This design was run with modified .lib files in place of the original ASAP7 PDK's. Gate delays, capacitances and power were changed (see the excerpt below), so these are not the results of the original ASAP7. The PDK's .lef, .gds and wire RC files are unchanged.

`src/rtl/binary_to_bcd_seq_if.sv`:
```
// Handshake and result bundle for the sequential binary-to-BCD converter.
// The master drives start/binary_in; the slave (converter) returns status and result.
interface binary_to_bcd_seq_if #(
  parameter int WIDTH  = 8,
  parameter int DIGITS = 3
);

  logic                  start;
  logic [WIDTH-1:0]      binary_in;
  logic                  busy;
  logic                  done;
  logic [4*DIGITS-1:0]   bcd_out;
  logic                  overflow;
  logic                  sign_out;

  modport master (
    output start,
    output binary_in,
    input  busy,
    input  done,
    input  bcd_out,
    input  overflow,
    input  sign_out
  );

  modport slave (
    input  start,
    input  binary_in,
    output busy,
    output done,
    output bcd_out,
    output overflow,
    output sign_out
  );

endinterface

```
`src/rtl/binary_to_bcd_seq.sv`:
```
// Multi-cycle binary to packed-BCD converter (shift-and-add-3, one bit per clock).
// A conversion accepted on edge k completes on edge k+WIDTH with a one-cycle done
// pulse; results that do not fit in DIGITS digits saturate to all nines.
// Optional macro BCD_SIGNED_INPUT_EN: treat binary_in as two's complement, convert
// its magnitude and report the sign on sign_out. Without it sign_out is tied to 0.
module binary_to_bcd_seq #(
  parameter int WIDTH  = 8,
  parameter int DIGITS = 3
) (
  input  logic                clk,
  input  logic                reset,
  binary_to_bcd_seq_if.slave  bus
);

  // Extra digits above the visible ones so no intermediate carry is ever dropped
  localparam int HEAD_DIGITS = (WIDTH * 302 + 999) / 1000 + 1;
  localparam int ALL_DIGITS  = DIGITS + HEAD_DIGITS;
  localparam int DIG_W       = 4 * ALL_DIGITS;
  localparam int OUT_W       = 4 * DIGITS;
  localparam int CNT_W       = $clog2(WIDTH + 1);
  localparam int CMP_W       = ((WIDTH > OUT_W) ? WIDTH : OUT_W) + 1;

  localparam logic [CNT_W-1:0] CNT_ONE   = CNT_W'(1);
  localparam logic [CNT_W-1:0] CNT_LOAD  = CNT_W'(WIDTH);
  localparam logic [OUT_W-1:0] ALL_NINES = {DIGITS{4'h9}};

  // 10**n evaluated at elaboration; 10**DIGITS < 16**DIGITS always fits in CMP_W bits
  function automatic logic [CMP_W-1:0] pow10(input int n);
    logic [CMP_W-1:0] p;
    p = CMP_W'(1);
    for (int i = 0; i < n; i++) begin
      p = p * CMP_W'(10);
    end
    return p;
  endfunction

  localparam logic [CMP_W-1:0] LIMIT = pow10(DIGITS);

  typedef enum logic {
    IDLE,
    SHIFT
  } state_t;

  state_t               state;
  logic [WIDTH-1:0]     shift_reg;
  logic [DIG_W-1:0]     digit_reg;
  logic [CNT_W-1:0]     count;
  logic                 ovf_pending;
  logic                 busy_r;
  logic                 done_r;
  logic [OUT_W-1:0]     bcd_r;
  logic                 ovf_r;

  logic [WIDTH-1:0]     magnitude;
  logic                 ovf_now;
  logic [DIG_W-1:0]     adjusted;
  logic [DIG_W-1:0]     next_digits;
  logic [WIDTH-1:0]     next_shift;

`ifdef BCD_SIGNED_INPUT_EN
  logic                 sign_pending;
  logic                 sign_r;

  // Two's complement magnitude; the most negative value maps onto itself as unsigned
  always_comb begin
    magnitude = bus.binary_in[WIDTH-1] ? (-bus.binary_in) : bus.binary_in;
  end
`else
  // Unsigned input: the value is its own magnitude
  always_comb begin
    magnitude = bus.binary_in;
  end
`endif

  // Saturation decision made once at capture, while the full binary value is at hand
  always_comb begin
    ovf_now = (CMP_W'(magnitude) >= LIMIT);
  end

  // One double-dabble step: add 3 to every digit >= 5, then shift in the next binary bit
  always_comb begin
    adjusted = digit_reg;
    for (int i = 0; i < ALL_DIGITS; i++) begin
      if (digit_reg[4*i +: 4] >= 4'd5) begin
        adjusted[4*i +: 4] = digit_reg[4*i +: 4] + 4'd3;
      end
    end
    next_digits = {adjusted[DIG_W-2:0], shift_reg[WIDTH-1]};
    next_shift  = {shift_reg[WIDTH-2:0], 1'b0};
  end

  // Control FSM with registered outputs: capture in IDLE, iterate WIDTH times in SHIFT
  always_ff @(posedge clk) begin
    if (reset) begin
      state       <= IDLE;
      shift_reg   <= '0;
      digit_reg   <= '0;
      count       <= '0;
      ovf_pending <= 1'b0;
      busy_r      <= 1'b0;
      done_r      <= 1'b0;
      bcd_r       <= '0;
      ovf_r       <= 1'b0;
`ifdef BCD_SIGNED_INPUT_EN
      sign_pending <= 1'b0;
      sign_r       <= 1'b0;
`endif
    end else begin
      done_r <= 1'b0;
      case (state)
        IDLE: begin
          if (bus.start) begin
            shift_reg   <= magnitude;
            digit_reg   <= '0;
            count       <= CNT_LOAD;
            ovf_pending <= ovf_now;
            busy_r      <= 1'b1;
            state       <= SHIFT;
`ifdef BCD_SIGNED_INPUT_EN
            sign_pending <= bus.binary_in[WIDTH-1];
`endif
          end
        end
        SHIFT: begin
          digit_reg <= next_digits;
          shift_reg <= next_shift;
          count     <= count - CNT_ONE;
          if (count == CNT_ONE) begin
            bcd_r  <= ovf_pending ? ALL_NINES : next_digits[OUT_W-1:0];
            ovf_r  <= ovf_pending;
            done_r <= 1'b1;
            busy_r <= 1'b0;
            state  <= IDLE;
`ifdef BCD_SIGNED_INPUT_EN
            sign_r <= sign_pending;
`endif
          end
        end
        default: begin
          state <= IDLE;
        end
      endcase
    end
  end

  assign bus.busy     = busy_r;
  assign bus.done     = done_r;
  assign bus.bcd_out  = bcd_r;
  assign bus.overflow = ovf_r;
`ifdef BCD_SIGNED_INPUT_EN
  assign bus.sign_out = sign_r;
`else
  assign bus.sign_out = 1'b0;
`endif

endmodule

```
`src/flat_wrapper.sv`:
```
// flat-port wrapper written by rule: the top's interface ports become plain ports
module binary_to_bcd_seq_flat 
#(
  parameter int WIDTH  = 8,
  parameter int DIGITS = 3
)
  (clk, reset, bus_start, bus_binary_in, bus_busy, bus_done, bus_bcd_out, bus_overflow, bus_sign_out);
  binary_to_bcd_seq_if #(.WIDTH(WIDTH), .DIGITS(DIGITS)) bus_i ();
  input  logic clk;
  input  logic reset;
  input wire logic [$bits(bus_i.start)-1:0] bus_start;
  input wire logic [$bits(bus_i.binary_in)-1:0] bus_binary_in;
  output wire logic [$bits(bus_i.busy)-1:0] bus_busy;
  output wire logic [$bits(bus_i.done)-1:0] bus_done;
  output wire logic [$bits(bus_i.bcd_out)-1:0] bus_bcd_out;
  output wire logic [$bits(bus_i.overflow)-1:0] bus_overflow;
  output wire logic [$bits(bus_i.sign_out)-1:0] bus_sign_out;
  assign bus_i.start = bus_start;
  assign bus_i.binary_in = bus_binary_in;
  assign bus_busy = bus_i.busy;
  assign bus_done = bus_i.done;
  assign bus_bcd_out = bus_i.bcd_out;
  assign bus_overflow = bus_i.overflow;
  assign bus_sign_out = bus_i.sign_out;
  binary_to_bcd_seq #(.WIDTH(WIDTH), .DIGITS(DIGITS)) u_core (.clk(clk), .reset(reset), .bus(bus_i));
endmodule
```
`config.mk`:
```
export PLATFORM = asap7
export DESIGN_NAME = binary_to_bcd_seq_flat
export DESIGN_NICKNAME = d
export VERILOG_FILES = /design/src/rtl/binary_to_bcd_seq_if.sv /design/src/rtl/binary_to_bcd_seq.sv /design/src/flat_wrapper.sv
export SDC_FILE = /design/constraint.sdc
export NUM_CORES = 1
export LEC_CHECK = 0
export BC_NLDM_LIB_FILES = /design/modified/asap7sc7p5t_AO_RVT_FF_nldm_211120.lib /design/modified/asap7sc7p5t_INVBUF_RVT_FF_nldm_220122.lib /design/modified/asap7sc7p5t_OA_RVT_FF_nldm_211120.lib /design/modified/asap7sc7p5t_SIMPLE_RVT_FF_nldm_211120.lib /design/modified/asap7sc7p5t_SEQ_RVT_FF_nldm_220123.lib
export BUFFER_PORTS_ARGS = -buffer_cell BUFx2_ASAP7_75t_R
export CORE_MARGIN = 2
export CORE_UTILIZATION = 58
export CORNER = BC
export CTS_CLUSTER_SIZE = 14
export DETAILED_ROUTE_END_ITERATION = 7
export MAX_ROUTING_LAYER = M5
export PLACE_DENSITY = 0.77
export SLEW_MARGIN = 20
export SYNTH_ARGS = -nofsm -noshare
export SYNTH_HDL_FRONTEND = slang
export SYNTH_SLANG_ARGS = --single-unit
```
`constraint.sdc`:
```
# times in ps, capacitances in fF
create_clock -name clk -period 242 [get_ports clk]
set_input_delay 24.2 -clock clk [delete_from_list [all_inputs] [get_ports clk]]
set_output_delay 24.2 -clock clk [all_outputs]
set_load 5 [all_outputs]
```
`asap7_excerpts/config.mk`:
```
# From asap7/config.mk (excerpt)
# The design's config.mk overrides what is set with ?=.
export DONT_USE_CELLS          = *x1p*_ASAP7* *xp*_ASAP7*
export DONT_USE_CELLS          += SDF* ICG*
export MIN_ROUTING_LAYER       ?= M2
export MIN_CLK_ROUTING_LAYER   ?= M4
export MAX_ROUTING_LAYER       ?= M7
```
`asap7_excerpts/tech.lef`:
```
# From asap7/lef/asap7_tech_1x_201209.lef (excerpt)
LAYER M2
  TYPE ROUTING ;
  DIRECTION HORIZONTAL ;
  WIDTH 0.018 ;
  PITCH 0.045 0.036 ;
END M2
LAYER M3
  TYPE ROUTING ;
  DIRECTION VERTICAL ;
  PITCH 0.036 ;
  WIDTH 0.018 ;
END M3
LAYER M4
  TYPE ROUTING ;
  DIRECTION HORIZONTAL ;
  PITCH 0.048 ;
  WIDTH 0.024 ;
END M4
LAYER M5
  TYPE ROUTING ;
  DIRECTION VERTICAL ;
  PITCH 0.048 ;
  WIDTH 0.024 ;
END M5
LAYER M6
  TYPE ROUTING ;
  DIRECTION HORIZONTAL ;
  PITCH 0.064 ;
  WIDTH 0.032 ;
END M6
LAYER M7
  TYPE ROUTING ;
  DIRECTION VERTICAL ;
  PITCH 0.064 ;
  WIDTH 0.032 ;
  TYPE ROUTING ;
  DIRECTION VERTICAL ;
END M7
# From asap7/lef/asap7sc7p5t_28_R_1x_220121a.lef (excerpt)
SITE asap7sc7p5t
  CLASS CORE ;
  SIZE 0.054 BY 0.270 ;
END asap7sc7p5t
```
`asap7_excerpts/setRC.tcl`:
```
# From asap7/setRC.tcl (excerpt)
# kohm/um and fF/um, for estimates until the routed wires are extracted.
set_layer_rc -layer M2 -resistance 4.62311E-02 -capacitance 1.84542E-01
set_layer_rc -layer M3 -resistance 3.63251E-02 -capacitance 1.53955E-01
set_layer_rc -layer M4 -resistance 2.03083E-02 -capacitance 1.89434E-01
set_layer_rc -layer M5 -resistance 1.93005E-02 -capacitance 1.71593E-01
set_layer_rc -layer M6 -resistance 1.18619E-02 -capacitance 1.76146E-01
set_layer_rc -layer M7 -resistance 1.25311E-02 -capacitance 1.47030E-01
set_wire_rc -signal -resistance 3.23151E-02 -capacitance 1.73323E-01
set_wire_rc -clock -resistance 5.13971E-02 -capacitance 1.44549E-01
```
`asap7_excerpts/modified/cells.lib`:
```
/* modified .lib: these are not the original PDK's values */
/* Excerpt of the modified library that the flow read. Cells: for some kinds of gate, the type with
   the most total area after synthesis (run 1). It also covers part of the worst setup path after
   synthesis (run 1). Delay tables are given for some arcs of that path, cut to the rows and columns
   near its slews and loads. Where several tables fit an arc's edges, the slowest sets its delay;
   tables that set no delay on this path are left out. The other tables are samples, cut to their
   first index points. All files have the units and conditions of the first. Everything else is left
   out. */
/* /design/modified/asap7sc7p5t_AO_RVT_FF_nldm_211120.lib (modified) */
library (asap7sc7p5t_AO_RVT_FF_nldm_211120) {
  delay_model : table_lookup;
  capacitive_load_unit (1,ff);
  leakage_power_unit : "1pW";
  time_unit : "1ps";
  voltage_unit : "1V";
  nom_voltage : 0.77;
  lu_table_template (delay_template_7x7_x1) {
    variable_1 : input_net_transition;
    variable_2 : total_output_net_capacitance;
  }
  power_lut_template (power_template_7x7_x1) {
    variable_1 : input_transition_time;
    variable_2 : total_output_net_capacitance;
  }
  cell (AO21x1_ASAP7_75t_R) {
    area : 0.08748;
    leakage_power () {
      value : 65.6121;
    }
    pin (Y) {
      direction : output;
      function : "(A1 * A2) + (B)";
      max_capacitance : 46.08;
      timing () {
        related_pin : "B";
        timing_sense : positive_unate;
        timing_type : combinational;
        when : "(!A1 * A2)";
        cell_fall (delay_template_7x7_x1) {
          index_1 ("10, 20");
          index_2 ("0.72, 1.44, 2.88");
          values ( \
            "18.0328, 20.4796, 24.7146", \
            "20.372, 22.8432, 27.1037" \
          );
        }
      }
      internal_power () {
        related_pin : "B";
        when : "(!A1 * !A2)";
        rise_power (power_template_7x7_x1) {
          index_1 ("5, 10");
          index_2 ("0.72, 1.44");
          values ( \
            "0.158195, 0.165637", \
            "0.150599, 0.156723" \
          );
        }
      }
    }
    pin (A1) {
      direction : input;
      capacitance : 0.78121;
    }
    pin (A2) {
      direction : input;
      capacitance : 0.799058;
    }
    pin (B) {
      direction : input;
      capacitance : 0.799423;
    }
  }
}
/* /design/modified/asap7sc7p5t_INVBUF_RVT_FF_nldm_220122.lib (modified) */
library (asap7sc7p5t_INVBUF_RVT_FF_nldm_211120) {
  lu_table_template (delay_template_7x7_x1) {
    variable_1 : input_net_transition;
    variable_2 : total_output_net_capacitance;
  }
  cell (BUFx2_ASAP7_75t_R) {
    area : 0.0729;
    leakage_power () {
      value : 40.0102;
    }
    pin (Y) {
      direction : output;
      function : "A";
      max_capacitance : 92.16;
    }
    pin (A) {
      direction : input;
      capacitance : 0.709762;
    }
  }
  cell (BUFx6f_ASAP7_75t_R) {
    area : 0.1458;
    pin (Y) {
      direction : output;
      function : "A";
      max_capacitance : 184.32;
      timing () {
        related_pin : "A";
        timing_sense : positive_unate;
        timing_type : combinational;
        cell_fall (delay_template_7x7_x1) {
          index_1 ("20, 40");
          index_2 ("2.88, 5.76, 11.52, 23.04");
          values ( \
            "16.9338, 18.6272, 21.4189, 26.4137", \
            "21.4803, 23.2677, 26.1888, 31.2914" \
          );
        }
      }
    }
    pin (A) {
      direction : input;
      capacitance : 1.63979;
    }
  }
  cell (INVx1_ASAP7_75t_R) {
    area : 0.04374;
    leakage_power () {
      value : 24.136;
    }
    pin (Y) {
      direction : output;
      function : "!A";
      max_capacitance : 46.08;
      timing () {
        related_pin : "A";
        timing_sense : negative_unate;
        timing_type : combinational;
        cell_rise (delay_template_7x7_x1) {
          index_1 ("5, 10");
          index_2 ("0.72, 1.44, 2.88");
          values ( \
            "4.63325, 6.39499, 9.84474", \
            "5.95176, 7.89517, 11.3294" \
          );
        }
      }
    }
    pin (A) {
      direction : input;
      capacitance : 0.670042;
    }
  }
}
/* /design/modified/asap7sc7p5t_OA_RVT_FF_nldm_211120.lib (modified) */
library (asap7sc7p5t_OA_RVT_FF_nldm_211120) {
  lu_table_template (delay_template_7x7_x1) {
    variable_1 : input_net_transition;
    variable_2 : total_output_net_capacitance;
  }
  cell (OA211x2_ASAP7_75t_R) {
    area : 0.11664;
    leakage_power () {
      value : 56.0337;
    }
    pin (Y) {
      direction : output;
      function : "(A1 * B * C) + (A2 * B * C)";
      max_capacitance : 92.16;
    }
    pin (A1) {
      direction : input;
      capacitance : 0.687281;
    }
    pin (A2) {
      direction : input;
      capacitance : 0.724432;
    }
    pin (B) {
      direction : input;
      capacitance : 0.555012;
    }
    pin (C) {
      direction : input;
      capacitance : 0.568021;
    }
  }
  cell (OAI21x1_ASAP7_75t_R) {
    area : 0.11664;
    pin (Y) {
      direction : output;
      function : "(!A1 * !A2) + (!B)";
      max_capacitance : 46.08;
      timing () {
        related_pin : "B";
        timing_sense : negative_unate;
        timing_type : combinational;
        when : "(!A1 * A2)";
        cell_rise (delay_template_7x7_x1) {
          index_1 ("10, 20");
          index_2 ("0.72, 1.44, 2.88");
          values ( \
            "5.36643, 6.58207, 8.59502", \
            "6.98357, 8.63704, 11.267" \
          );
        }
      }
    }
    pin (A1) {
      direction : input;
      capacitance : 1.5738;
    }
    pin (A2) {
      direction : input;
      capacitance : 1.37023;
    }
    pin (B) {
      direction : input;
      capacitance : 1.75119;
    }
  }
}
/* /design/modified/asap7sc7p5t_SIMPLE_RVT_FF_nldm_211120.lib (modified) */
library (asap7sc7p5t_SIMPLE_RVT_FF_nldm_250407) {
  lu_table_template (delay_template_7x7) {
    variable_1 : input_net_transition;
    variable_2 : total_output_net_capacitance;
  }
  power_lut_template (power_template_7x7) {
    variable_1 : input_transition_time;
    variable_2 : total_output_net_capacitance;
  }
  cell (AND3x1_ASAP7_75t_R) {
    area : 0.08748;
    cell_leakage_power : 39.979;
    leakage_power () {
      value : 39.979;
    }
    pin (Y) {
      direction : output;
      function : "(A * B * C)";
      max_capacitance : 46.08;
      timing () {
        related_pin : "A";
        timing_sense : positive_unate;
        timing_type : combinational;
        cell_rise (delay_template_7x7) {
          index_1 ("5, 10");
          index_2 ("0.72, 1.44");
          values ( \
            "24.3723, 28.3334", \
            "26.3153, 30.2544" \
          );
        }
      }
    }
    pin (A) {
      direction : input;
      capacitance : 0.633722;
    }
    pin (B) {
      direction : input;
      capacitance : 0.594074;
    }
    pin (C) {
      direction : input;
      capacitance : 0.626054;
    }
  }
  cell (NAND2x1_ASAP7_75t_R) {
    area : 0.08748;
    cell_leakage_power : 46.7346;
    leakage_power () {
      value : 46.7346;
    }
    pin (Y) {
      direction : output;
      function : "(!A) + (!B)";
      max_capacitance : 46.08;
      timing () {
        related_pin : "B";
        timing_sense : negative_unate;
        timing_type : combinational;
        cell_fall (delay_template_7x7) {
          index_1 ("40, 80");
          index_2 ("0.72, 1.44");
          values ( \
            "14.2419, 19.3991", \
            "16.578, 23.2405" \
          );
        }
      }
    }
    pin (A) {
      direction : input;
      capacitance : 1.12214;
    }
    pin (B) {
      direction : input;
      capacitance : 1.12377;
    }
  }
  cell (NOR2x1_ASAP7_75t_R) {
    area : 0.08748;
    cell_leakage_power : 32.5698;
    leakage_power () {
      value : 32.5698;
    }
    pin (Y) {
      direction : output;
      function : "(!A * !B)";
      max_capacitance : 46.08;
      timing () {
        related_pin : "A";
        timing_sense : negative_unate;
        timing_type : combinational;
        cell_rise (delay_template_7x7) {
          index_1 ("5, 10");
          index_2 ("0.72, 1.44, 2.88");
          values ( \
            "11.3263, 14.4797, 20.6474", \
            "13.3608, 16.6148, 22.8134" \
          );
        }
      }
    }
    pin (A) {
      direction : input;
      capacitance : 1.39448;
    }
    pin (B) {
      direction : input;
      capacitance : 1.41336;
    }
  }
  cell (OR3x1_ASAP7_75t_R) {
    area : 0.08748;
    cell_leakage_power : 48.0524;
    leakage_power () {
      value : 48.0524;
    }
    pin (Y) {
      direction : output;
      function : "(A) + (B) + (C)";
      max_capacitance : 46.08;
      internal_power () {
        related_pin : "C";
        rise_power (power_template_7x7) {
          index_1 ("5, 10");
          index_2 ("0.72, 1.44");
          values ( \
            "0.471365, 0.486791", \
            "0.459631, 0.471897" \
          );
        }
      }
    }
    pin (A) {
      direction : input;
      capacitance : 0.692917;
    }
    pin (B) {
      direction : input;
      capacitance : 0.649978;
    }
    pin (C) {
      direction : input;
      capacitance : 0.685044;
    }
  }
  cell (OR5x1_ASAP7_75t_R) {
    area : 0.11664;
    pin (Y) {
      direction : output;
      function : "(A) + (B) + (C) + (D) + (E)";
      max_capacitance : 46.08;
      timing () {
        related_pin : "E";
        timing_sense : positive_unate;
        timing_type : combinational;
        cell_fall (delay_template_7x7) {
          index_1 ("20, 40");
          index_2 ("0.72, 1.44, 2.88");
          values ( \
            "35.4882, 38.8164, 44.2295", \
            "37.9848, 41.3285, 46.7472" \
          );
        }
      }
    }
    pin (A) {
      direction : input;
      capacitance : 0.60138;
    }
    pin (B) {
      direction : input;
      capacitance : 0.553827;
    }
    pin (C) {
      direction : input;
      capacitance : 0.551702;
    }
    pin (D) {
      direction : input;
      capacitance : 0.552133;
    }
    pin (E) {
      direction : input;
      capacitance : 0.595348;
    }
  }
  cell (TIELOx1_ASAP7_75t_R) {
    area : 0.04374;
    cell_leakage_power : 0.595898;
    leakage_power () {
      value : 0.595898;
    }
    pin (L) {
      direction : output;
      function : "0";
    }
  }
  cell (XOR2x2_ASAP7_75t_R) {
    area : 0.16038;
    cell_leakage_power : 74.1284;
    leakage_power () {
      value : 74.1284;
    }
    pin (Y) {
      direction : output;
      function : "(A * !B) + (!A * B)";
      max_capacitance : 92.16;
      timing () {
        related_pin : "A";
        timing_sense : non_unate;
        timing_type : combinational;
        cell_rise (delay_template_7x7) {
          index_1 ("5, 10");
          index_2 ("1.44, 2.88");
          values ( \
            "20.8891, 23.227", \
            "22.216, 24.5576" \
          );
        }
      }
    }
    pin (A) {
      direction : input;
      capacitance : 1.18503;
    }
    pin (B) {
      direction : input;
      capacitance : 1.28727;
    }
  }
}
/* /design/modified/asap7sc7p5t_SEQ_RVT_FF_nldm_220123.lib (modified) */
library (asap7sc7p5t_SEQ_RVT_FF_nldm_220123) {
  lu_table_template (delay_template_7x7) {
    variable_1 : input_net_transition;
    variable_2 : total_output_net_capacitance;
  }
  power_lut_template (passive_power_template_7x1) {
    variable_1 : input_transition_time;
  }
  cell (DFFHQNx1_ASAP7_75t_R) {
    area : 0.2916;
    leakage_power () {
      value : 85.8979;
    }
    pin (QN) {
      direction : output;
      function : "IQN";
      max_capacitance : 46.08;
      timing () {
        related_pin : "CLK";
        timing_sense : non_unate;
        timing_type : rising_edge;
        cell_rise (delay_template_7x7) {
          index_1 ("5, 10");
          index_2 ("2.88, 5.76");
          values ( \
            "56.5688, 68.6938", \
            "58.616, 70.7684" \
          );
        }
      }
    }
    pin (CLK) {
      direction : input;
      capacitance : 0.636852;
      internal_power () {
        when : "(!D * !QN)";
        fall_power (passive_power_template_7x1) {
          index_1 ("5, 10");
          values ( \
            "0.781034, 0.774729" \
          );
        }
      }
    }
    pin (D) {
      direction : input;
      capacitance : 0.758047;
    }
    ff (IQN,IQNN) {
      clocked_on : "CLK";
      next_state : "!D";
    }
  }
}
```
(results with the modified .lib)
Yosys cells after proc, flatten, opt, wreduce, memory -nomap -nowiden
Cells that the tools add are included.
Storage, ports and cells
  flip-flop bits (word level): 55
  input port bits: 11
Operators by class
  add/sub/neg operators: 8
  $lt $le $gt $ge: 7
  equality and inequality tests: 3
  muxes and demuxes: 20
  bitwise logic cells: 1
  reduce and logical (&&, ||, !) cells: 3
Operators with widths (count)
  28-bit one-hot mux with 2 select lines: 1
  4-bit by 3-bit greater-or-equal comparator with 1-bit output (second input constant): 7
  28-bit 2-to-1 mux: 1
  4-bit 2-to-1 mux: 7
  4-bit by 2-bit adder with 4-bit output (second input constant): 6
  8-bit one-hot mux with 2 select lines: 1
  8-bit 2-to-1 mux: 1
  4-bit one-hot mux with 2 select lines: 1
  1-bit 2-to-1 mux: 5
  4-bit by 1-bit == test with 1-bit output (second input constant): 1
  2-bit inequality test (second input constant): 2
  1-bit one-hot mux with 2 select lines: 2
  2-bit AND reduction: 2
  4-bit by 1-bit subtractor with 4-bit output (second input constant): 1
  3-bit by 2-bit adder with 3-bit output (second input constant): 1
  3-bit 2-to-1 mux: 1
  2-bit OR reduction: 1
  1-bit inverter: 1

Longest topological paths before layout
Gate-level depths: netlist (run 1).
  depth in word-level cells: 3
  gate-level depth with buffers: 5
  depth with buffers taken out: 4

Worst setup path before layout (run 1)
No wires, ideal clock.
  path kind: register to register
  from: reg u_core.count[1]
  to: reg u_core.bcd_r[7] (netlist: u_core.bus.bcd_out[7])
  library setup time: 18.8 ps
  arrival: 177.6 ps
  data required time: 223.2 ps
  slack: 45.6 ps
  stages on the path, launching flop included: 6
  path buffers: 1
  period minus slack after synthesis: 196.4 ps
  path through: DFFHQNx1 > NAND2x1 > OR5x1 > BUFx6f > AO21x1 > OAI21x1
Between the ends
  word-level cells in the longest chain between the ends: 2
Ends and longest elaborated chain
  from (decl): line binary_to_bcd_seq.sv:47  | logic [CNT_W-1:0] count;
  from (signal assigned): line binary_to_bcd_seq.sv:127  | count <= count - CNT_ONE;
  4-bit by 1-bit == test with 1-bit output: line binary_to_bcd_seq.sv:128  | if (count == CNT_ONE) begin
  2-bit AND reduction (no line)
  to (signal assigned): line binary_to_bcd_seq.sv:129  | bcd_r <= ovf_pending ? ALL_NINES : next_digits[OUT_W-1:0];
  to (decl): line binary_to_bcd_seq.sv:51  | logic [OUT_W-1:0] bcd_r;
No other way between the ends.
A chain may end at the register's enable or synchronous reset.

Worst setup path after layout (run 1)
  from: reg u_core.count[1]
  to: reg u_core.bcd_r[5] (netlist: u_core.bus.bcd_out[5])
Same word-level chain as after synthesis.

Use of the excerpt's cells after synthesis (run 1)
Instances and area
  DFFHQNx1: count 39, area 11.372 um2
  AO21x1: count 22, area 1.925 um2
  OR3x1: count 17, area 1.487 um2
  INVx1: count 27, area 1.181 um2
  OA211x2: count 10, area 1.166 um2
  NAND2x1: count 13, area 1.137 um2
  OAI21x1: count 7, area 0.816 um2
  BUFx2: count 11, area 0.802 um2
  NOR2x1: count 9, area 0.787 um2
  XOR2x2: count 3, area 0.481 um2
  AND3x1: count 4, area 0.350 um2
  BUFx6f: count 1, area 0.146 um2
  OR5x1: count 1, area 0.117 um2
  TIELOx1: count 1, area 0.044 um2
  other types (16): count 46, area 6.022 um2
  total: count 211, area 27.833 um2

Cell delays on the worst setup path before layout (run 1)
No wires, ideal clock.
Launch
  path kind: register to register
  launch clock arrival: 0.0 ps
Arcs
  DFFHQNx1: timing arc CLK -> QN, transitions rise -> rise, slew at the input 0.0 ps, output load 5.47 fF, cell delay 65.4 ps
  NAND2x1: timing arc B -> Y, transitions rise -> fall, slew at the input 53.7 ps, output load 1.28 fF, cell delay 19.5 ps
  OR5x1: timing arc E -> Y, transitions fall -> fall, slew at the input 27.2 ps, output load 2.31 fF, cell delay 43.0 ps
  BUFx6f: timing arc A -> Y, transitions fall -> fall, slew at the input 21.1 ps, output load 11.19 fF, cell delay 21.5 ps
  AO21x1: timing arc B -> Y, transitions fall -> fall, slew at the input 13.6 ps, output load 1.75 fF, cell delay 22.3 ps
  OAI21x1: timing arc B -> Y, transitions fall -> rise, slew at the input 13.8 ps, output load 0.76 fF, cell delay 6.1 ps
End of the path
  arrival: 177.6 ps
  data required time: 223.2 ps
  slack: 45.6 ps

(results with the modified .lib)
==> results of run 1 <==
worst max-delay path: cells and delay by family (launching register included):
| kind | cells | cell delay (ps) |
|---|---|---|
| buffers and inverters | 1 | 30 |
| AO/OA/AOI/OAI | 1 | 11 |
| AND/OR/NAND/NOR | 2 | 92 |
| flip-flops | 1 | 78 |
path summary, 6_finish.rpt:
path                                       startpoint                     to  slack [ps]  cells past startpoint
worst min-delay path                 bus_binary_in[7]    u_core.shift_reg[7]           8                      4
worst max-delay path                  u_core.count[1]  u_core.bus.bcd_out[5]          17                      4
worst max register to register        u_core.count[1]  u_core.bus.bcd_out[5]          17                      4
worst min register to register  u_core.bus.bcd_out[7]  u_core.bus.bcd_out[7]          48                      1
cell usage after synthesis (4+ instances only):
library cell / number
AOI211x1: 7
NOR2x1: 9
OR3x1: 17
OAI22x1: 4
OA211x2: 10
NAND2x1: 13
OA21x2: 9
OAI21x1: 7
AND3x1: 4
INVx1: 27
BUFx2: 11
AOI21x1: 8
DFFHQNx1: 39
AO21x1: 22
layout make-up:
cell class / count / area [µm²] / share of cell area (%)
clock inverter: 3 / 0.160 / 0.523
tie: 2 / 0.0875 / 0.285
tap: 50 / 1.46 / 4.76
sequential: 39 / 11.4 / 37.1
timing repair buffer: 28 / 2.10 / 6.85
clock buffer: 5 / 0.365 / 1.19
inverter: 28 / 1.24 / 4.04
multi-input combinational: 129 / 13.9 / 45.3
logic make-up after synthesis:
group | after synthesis | share of synthesized area (%)
buffers and inverters | 42 | 9.11
and+or+nand+nor | 53 | 18.4
other | 1 | 0.157
AOI/OAI and AO/OA | 72 | 29.2
xor gates and xnor gates | 4 | 2.30
DFF | 39 | 40.9
per-stage QoR:
step / hold WS, ps / utilization, % / area (µm²)
2_1_floorplan: 30.1 / - / 27.9
3_3_place_gp: 45.7 / 65.1 / 30.1
3_5_place_dp: 46.2 / 65.1 / 30.1
4_1_cts: 7.17 / 66.2 / 30.7
5_1_grt: 6.37 / 66.2 / 30.7
6_report: 7.52 / 66.2 / 30.7
routing by layer:
metal / up-vias / track usage (%) / routed length [µm]
M1: 760 / - / -
M2: 1021 / 10.7 / 187
M3: 117 / 10.6 / 251
M4: 15 / 2.18 / 47
M5: 0 / 1.26 / 10
M6: 0 / - / 0
M7: - / - / 0
where the power goes:
| group | leakage, µW | switching (µW) | internal (µW) | total, µW |
|---|---|---|---|---|
| Combinational | 0.00681 | 38.2 | 38.2 | 76.5 |
| Sequential | 0.00363 | 9.54 | 269 | 279 |
| Clock | 0.000160 | 91.6 | 35.4 | 127 |
==> impl_metrics.json, run 1 <==
{
  "io_pins": 27,
  "instances_no_fill": 284,
  "grt_overflow": 0,
  "clock_sinks": 39,
  "synth_warnings": 1,
  "wl_um": 496,
  "dieArea_um2": 119,
  "finalCritPeriodShare_pct": 92.9,
  "crit_slowest_cell": "DFFHQNx1",
  "diodes": 0,
  "cts_made_buffers": 5,
  "drive_above_1_share_pct": 29.1,
  "rows": 25,
  "start_util_pct": 60.1,
  "leakage_uw": 0.0106,
  "vias_per_cell": 6.74,
  "synth_area_um2": 27.8,
  "seq_area_frac_synth_pct": 40.9,
  "cp.arrival_ps": 254,
  "synth_top_area_share_pct": 40.9,
  "tightest_slew_ps": 96.9,
  "synthArstFlopShare_pct": 0,
  "die_x_um": 10.9,
  "drc": 0,
  "crit_fanout": 10,
  "endpoint_kind": "register",
  "synth_top_area_cell": "DFFHQNx1",
  "synth_ff_type": "DFFHQNx1",
  "grt_first_pass_wirelength_um": 805,
  "ctsResizeCount": 0,
  "start_kind": "register",
  "irDropWorstVdd_v": 0.00343,
  "max_stage_delay_ps": 78,
  "grt_setup_unrepaired": "no",
  "grt_pass1_vias": 1741,
  "required_ps": 271,
  "synth_cell_types": 30,
  "fin_tns_setup_ps": 0,
  "setup_violations": 0,
  "pre_cts_ws_ps": 18.5,
  "cts_tree": "done",
  "nFillCells": 251,
  "power_density_mw_per_mm2": 15700,
  "wl_per_cell_um": 1.75,
  "fin_skew_ps": 4.29,
  "placedCellCount": 276,
  "fmax_ghz": 4.45,
  "cp_cell_sequence": "NAND2x1, OR5x1, BUFx3, OAI22x1",
  "layout_common_cells": "DFFHQNx1 (39), BUFx2 (29), INVx1 (28)",
  "first_pass_iters": 2,
  "cts_root_buffer": "BUFx2",
  "total_power_uw": 482,
  "synth_area_per_cell_um2": 0.132,
  "clk_latency_ps": 43,
  "final_common_cell": "DFFHQNx1",
  "nets": 244,
  "initialDrtViolationCount": 32,
  "slew_viol_final": 0,
  "cts_max_level": 2,
  "antenna_left": 0,
  "clockBufferDepth": 2,
  "grt_use_total_pct": 6.67,
  "post-cts-setup-buffers": 0,
  "vias": 1913,
  "max_slew_margin_pct": 69.7,
  "syn_to_final_growth_pct": 10.2,
  "gp_congestion": 0.581,
  "final-hold-violation-count": 0,
  "drv_cap": 0,
  "synth_area_leaders": "DFFHQNx1 (41%), AO21x1 (6.9%), OR3x1 (5.3%)",
  "cts_hold_buffers": 0,
  "grt_max_degree": 30,
  "path_class": "register to register",
  "timing.final.ws_setup_ps": 17.1,
  "numPortBuffers": 24,
  "post-route-min-period_ps": 225,
  "syn-instance-count": 211,
  "ys_seq_elements": 39,
  "core_area_um2": 46.3,
  "status": "completed",
  "hold_path.class": "input pin to register",
  "path_clk_slew_ps": 30,
  "hpwl_um": 367,
  "fp.dieH_um": 10.9
}
(Power assumes the default switching activity.)
==> inputs of run 2 (changes only) <==
--- a/config.mk
+++ b/config.mk
@@ -5,6 +5,7 @@
 export SDC_FILE = /design/constraint.sdc
 export NUM_CORES = 1
 export LEC_CHECK = 0
+export ABC_AREA = 1
 export BC_NLDM_LIB_FILES = /design/modified/asap7sc7p5t_AO_RVT_FF_nldm_211120.lib /design/modified/asap7sc7p5t_INVBUF_RVT_FF_nldm_220122.lib /design/modified/asap7sc7p5t_OA_RVT_FF_nldm_211120.lib /design/modified/asap7sc7p5t_SIMPLE_RVT_FF_nldm_211120.lib /design/modified/asap7sc7p5t_SEQ_RVT_FF_nldm_220123.lib
 export BUFFER_PORTS_ARGS = -buffer_cell BUFx2_ASAP7_75t_R
 export CORE_MARGIN = 2
(results with the modified .lib)
==> impl_metrics.json, run 2 <==
{
  "status": "completed",
  "syn-instance-count": 249,
  "cts_made_buffers": 5,
  "vias": 1890,
  "worstReg2RegStart": "u_core.state",
  "io_pins": 27,
  "setup_violations": 0,
  "grt_first_pass_wirelength_um": 767,
  "grt_pass1_vias": 1744,
  "hpwl_um": 363,
  "layout_common_cells": "INVx1 (63), DFFHQNx1 (39), NAND2x1 (32)",
  "clockPowerShare_pct": 27.3,
  "intPower_uw": 334,
  "synth_top_area_cell": "DFFHQNx1",
  "power_density_mw_per_mm2": 14300,
  "hold_end": "u_core.shift_reg[3]",
  "seq_area_frac_synth_pct": 37.8,
  "antenna_left": 0,
  "irDropWorstVdd_v": 0.00260,
  "synth_area_per_cell_um2": 0.121,
  "synthArstFlopShare_pct": 0,
  "cp.arrival_ps": 243,
  "dieArea_um2": 126,
  "crit_fanout": 14,
  "ff2ff_setup_slack_ps": 32,
  "synth_area_um2": 30.1,
  "wl_um": 470,
  "drv_cap": 0,
  "clk_latency_ps": 44,
  "initialDrtViolationCount": 17,
  "placed_area_um2": 32.8,
  "core_area_um2": 50.0,
  "final_core_util_pct": 66.7,
  "synth_ff_type": "DFFHQNx1",
  "cts_tree": "done",
  "cts_max_level": 2,
  "fp.dieH_um": 11.2,
  "numPortBuffers": 24,
  "required_ps": 276,
  "hold_path.class": "input pin to register",
  "min_path_cells": 5,
  "leakage_uw": 0.0116,
  "path_clk_slew_ps": 31,
  "slew_viol_final": 0,
  "clockBufferDepth": 2,
  "diodes": 0,
  "grt_setup_unrepaired": "no",
  "synth_cell_types": 30,
  "nets": 288,
  "hold_start": "bus_binary_in[3]",
  "wl_per_cell_um": 1.42,
  "post-route-min-period_ps": 210,
  "ctsResizeCount": 0,
  "yosys-top-cells-count": "INVx1 (61), DFFHQNx1 (39), NAND2x1 (32)",
  "start_util_pct": 60.2,
  "rows": 26,
  "fin_area_um2": 33.4,
  "grt_max_degree": 16,
  "fin_skew_ps": 3.85,
  "final-hold-violation-count": 0,
  "syn_to_final_growth_pct": 10.8,
  "path_class": "register to register",
  "r2r-end": "u_core.count[0]",
  "reg2reg_depth": 6,
  "placedCellCount": 321,
  "grt_use_total_pct": 6.24,
  "gp_congestion": 0.570,
  "max_slew_margin_pct": 73.4,
  "synth_top_area_share_pct": 37.8,
  "clock_sinks": 39,
  "first_pass_iters": 3,
  "grt_overflow": 0,
  "final_common_cell": "INVx1",
  "combinationalPowerShare_pct": 15.2,
  "synth_warnings": 1,
  "seq_power_share_pct": 57.5,
  "cts_root_buffer": "BUFx2",
  "drive_above_1_share_pct": 25.2,
  "power_switching_uw": 143,
  "tightest_slew_ps": 85.0,
  "switching_share_pct": 30.0,
  "yosysMostFrequentCell": "INVx1",
  "fin_tns_setup_ps": 0,
  "ys_seq_elements": 39,
  "start_kind": "register",
  "finalCritPeriodShare_pct": 86.6,
  "synth_area_leaders": "DFFHQNx1 (38%), NAND2x1 (9.3%), INVx1 (8.9%)",
  "drc": 0,
  "die_x_um": 11.2,
  "instances_no_fill": 330,
  "fmax_ghz": 4.77,
  "nFillCells": 300,
  "endpoint_kind": "register",
  "vias_per_cell": 5.73
}
## run 2: worst max-delay path, stage by stage, from the launching register on
cell,delay (ps)
DFFHQNx1,71
INVx4,19
NOR2x2,39
BUFx3,30
NAND2x1,13
AO21x1,20
INVx1,6
## run 2: cell families (layout without fill, tap and decap cells)
family          count (synthesis)  after routing  share of synthesized area [%]
xor+xnor                        3              3                           1.60
compound gates                 74             74                           29.9
other cells                     1              2                          0.145
simple gates                   51             51                           15.6
buf+inv                        81            109                           14.9
flops                          39             39                           37.8
## run 2: power by group through the flow
stage	Clock [µW]	Sequential (µW)	Combinational, µW
finish	130	274	72.4
CTS	130	274	72.5
global route	138	275	75.6
detailed placement	0	284	72.3
global placement	0	284	72.0
floorplan	0	285	64.9
## run 2: metrics by stage
step / hold slack (ps) / setup slack, ps / power (µW)
detailed placement: 46.8 / 32.4 / 357
CTS: 0.900 / 33.6 / 477
floorplan: 33.1 / 48.5 / 349
global route: 4.69 / 26.2 / 488
global placement: 46.6 / 34.7 / 356
finish: 4.51 / 32.5 / 477
## run 2: worst max-delay path by stage
stage,startpoint,end,slack (ps),depth (start not counted)
global route,u_core.state,u_core.digit_reg[6],26,7
detailed placement,u_core.state,u_core.digit_reg[0],32,5
floorplan,u_core.state,u_core.digit_reg[0],48,5
global placement,u_core.state,u_core.bus.bcd_out[7],35,5
finish,u_core.state,u_core.count[0],32,6
CTS,u_core.state,u_core.count[0],34,6
## run 2: what timing repair did
item | in CTS | in global routing
setup buffers | 0 | 0
hold endpoints to repair | 0 | 1
hold buffers | 0 | 1
## run 2: final cells by class
cell class / instances / area, µm² / area share (%)
inverters: 68 / 3.13 / 9.40
tie cells: 2 / 0.0875 / 0.262
repair buffers: 33 / 2.52 / 7.56
multi-input cells: 128 / 14.2 / 42.6
clock buffers: 5 / 0.365 / 1.09
flip-flops and latches: 39 / 11.4 / 34.1
clock inverters: 3 / 0.160 / 0.481
well taps: 52 / 1.52 / 4.55
## run 2: routing by layer
layer / wire [µm] / vias up / GRT usage (%)
M2: 211 / 978 / 11.3
M4: 35 / 19 / 1.87
M5: 17 / 0 / 2.06
M3: 205 / 61 / 8.35
M1: - / 832 / -
M6: 0 / 0 / -
M7: 0 / - / -
==> inputs of run 3 (changes only) <==
--- a/config.mk
+++ b/config.mk
@@ -8,13 +8,15 @@
 export ABC_AREA = 1
 export BC_NLDM_LIB_FILES = /design/modified/asap7sc7p5t_AO_RVT_FF_nldm_211120.lib /design/modified/asap7sc7p5t_INVBUF_RVT_FF_nldm_220122.lib /design/modified/asap7sc7p5t_OA_RVT_FF_nldm_211120.lib /design/modified/asap7sc7p5t_SIMPLE_RVT_FF_nldm_211120.lib /design/modified/asap7sc7p5t_SEQ_RVT_FF_nldm_220123.lib
 export BUFFER_PORTS_ARGS = -buffer_cell BUFx2_ASAP7_75t_R
+export CELL_PAD_IN_SITES_DETAIL_PLACEMENT = 1
+export CELL_PAD_IN_SITES_GLOBAL_PLACEMENT = 1
 export CORE_MARGIN = 2
-export CORE_UTILIZATION = 58
+export CORE_UTILIZATION = 46
 export CORNER = BC
 export CTS_CLUSTER_SIZE = 14
 export DETAILED_ROUTE_END_ITERATION = 7
 export MAX_ROUTING_LAYER = M5
-export PLACE_DENSITY = 0.77
+export PLACE_DENSITY = 0.78
 export SLEW_MARGIN = 20
 export SYNTH_ARGS = -nofsm -noshare
 export SYNTH_HDL_FRONTEND = slang
(results with the modified .lib)
==> impl_metrics.json, run 3 (synthesized netlist as in run 2, its figures left out) <==
{
  "wl_um": 534,
  "grt_use_total_pct": 6.01,
  "setup_violations": 0,
  "slew_viol_final": 0,
  "die_x_um": 12.1,
  "intPower_uw": 337,
  "drv_cap": 0,
  "nets": 287,
  "core_area_um2": 62.6,
  "antenna_left": 0,
  "combinationalPowerShare_pct": 15.1,
  "cts_tree": "done",
  "syn_to_final_growth_pct": 11.7,
  "cp.arrival_ps": 242,
  "hold_end": "u_core.shift_reg[4]",
  "reg2reg_depth": 5,
  "min_path_cells": 5,
  "grt_first_pass_wirelength_um": 887,
  "seq_power_share_pct": 56.2,
  "wl_m3_um": 256,
  "path_clk_slew_ps": 33,
  "instances_no_fill": 335,
  "finalCritPeriodShare_pct": 86.2,
  "hold_start": "bus_binary_in[4]",
  "endpoint_kind": "register",
  "path_class": "register to register",
  "grt_setup_unrepaired": "no",
  "clockBufferDepth": 2,
  "start_util_pct": 48.1,
  "post-route-min-period_ps": 209,
  "dieArea_um2": 146,
  "path_depth": 5,
  "fp.dieH_um": 12.1,
  "max_slew_margin_pct": 74.2,
  "fin_tns_setup_ps": 0,
  "crit_fanout": 14,
  "fmax_ghz": 4.79,
  "grt_overflow": 0,
  "status": "completed",
  "cts_made_buffers": 5,
  "final_common_cell": "INVx1",
  "power_switching_uw": 151,
  "nFillCells": 469,
  "post-cts-setup-buffers": 0,
  "cts_root_buffer": "BUFx2",
  "cts_max_level": 2,
  "power_density_mw_per_mm2": 14500,
  "vias_per_cell": 5.93,
  "hpwl_um": 408,
  "layout_common_cells": "INVx1 (61), DFFHQNx1 (39), NAND2x1 (32)",
  "io_pins": 27,
  "multiInputGateArea_um2": 14.2,
  "required_ps": 276,
  "worstReg2RegStart": "u_core.state",
  "drc": 0,
  "cp_cell_sequence": "INVx4, NOR2x2, BUFx3, AO22x2, AND2x4",
  "irDropWorstVdd_v": 0.00296,
  "crit_family": "flip-flops",
  "grt_pass1_vias": 1939,
  "initialDrtViolationCount": 51,
  "max_stage_delay_ps": 71,
  "crit_slowest_cell": "DFFHQNx1",
  "crit_buf_inv": 2,
  "clock_sinks": 39,
  "numPortBuffers": 24,
  "diodes": 0,
  "ff2ff_setup_slack_ps": 33,
  "seq_area_um2": 11.4,
  "wl_m2_um": 215,
  "fin_skew_ps": 4.42,
  "tightest_slew_ps": 82.6,
  "drive_above_1_share_pct": 25.6,
  "vias": 1985,
  "switching_share_pct": 30.9,
  "hold_path.class": "input pin to register",
  "hold_slack_ps": 5.20,
  "clk_latency_ps": 45,
  "final_core_util_pct": 53.7,
  "gp_congestion": 0.580,
  "leakage_uw": 0.0116,
  "grt_max_degree": 16,
  "wl_per_cell_um": 1.59,
  "rows": 29,
  "r2r-end": "u_core.shift_reg[0]",
  "final-hold-violation-count": 0,
  "dr_wl_m4_um": 45,
  "placedCellCount": 326,
  "clockPowerShare_pct": 28.7,
  "first_pass_iters": 2,
  "start_kind": "register"
}
-- run 3: cell types whose count changed in the layout (fill, tap and decap cells not counted) --
| cell | previous run | this run |
|---|---|---|
| BUFx3 | 8 | 5 |
| BUFx6f | 0 | 2 |
| INVx1 | 63 | 61 |
| INVx2 | 5 | 6 |
| INVx4 | 2 | 3 |
-- run 3: power groups by stage --
stage / combinational [µW] / clock (µW) / sequential, µW
floorplan: 64.9 / 0 / 285
global placement: 73.1 / 0 / 284
detailed placement: 73.9 / 0 / 284
CTS: 74.1 / 141 / 274
global route: 77.2 / 149 / 275
finish: 73.7 / 140 / 274
-- run 3: how the worst max path moves through the flow --
stage | slack [ps] | startpoint | endpoint
floorplan | 48 | u_core.state | u_core.digit_reg[0]
global placement | 36 | u_core.state | u_core.shift_reg[0]
detailed placement | 33 | u_core.state | u_core.shift_reg[0]
CTS | 34 | u_core.state | u_core.shift_reg[0]
global route | 27 | u_core.state | u_core.shift_reg[0]
finish | 33 | u_core.state | u_core.shift_reg[0]
-- run 3: repair_timing --
action / in CTS / in global routing
resized for setup: 0 / 0
hold buffers: 0 / 1
endpoints found under the hold margin: 0 / 1
-- run 3: worst min-delay path, stage by stage --
cell     delay [ps]
BUFx2            11
NAND2x1          12
INVx1             7
OAI21x1           8
INVx1             5
-- run 3: stage by stage --
step	instance area, µm²	total power, µW	worst slack, ps
global placement	33.0	357	36.3
detailed placement	33.0	358	33.1
floorplan	30.2	349	48.5
finish	33.6	488	33.3
global route	33.6	502	27.5
CTS	33.5	490	33.7
-- run 3: per-layer routing --
metal	share of wire [%]	global-route usage, %
M5	3.2	1.54
M6	0	-
M3	48	9.16
M4	8.4	2.17
M2	40	9.62
M7	0	-
-- run 3: final cells by class --
class,count,share of cell area (%)
multi-input cells,128,42.2
flip-flops and latches,39,33.8
inverters,68,9.32
repair buffers,32,7.59
well taps,58,5.03
clock buffers,5,1.08
clock inverters,3,0.650
tie cells,2,0.260
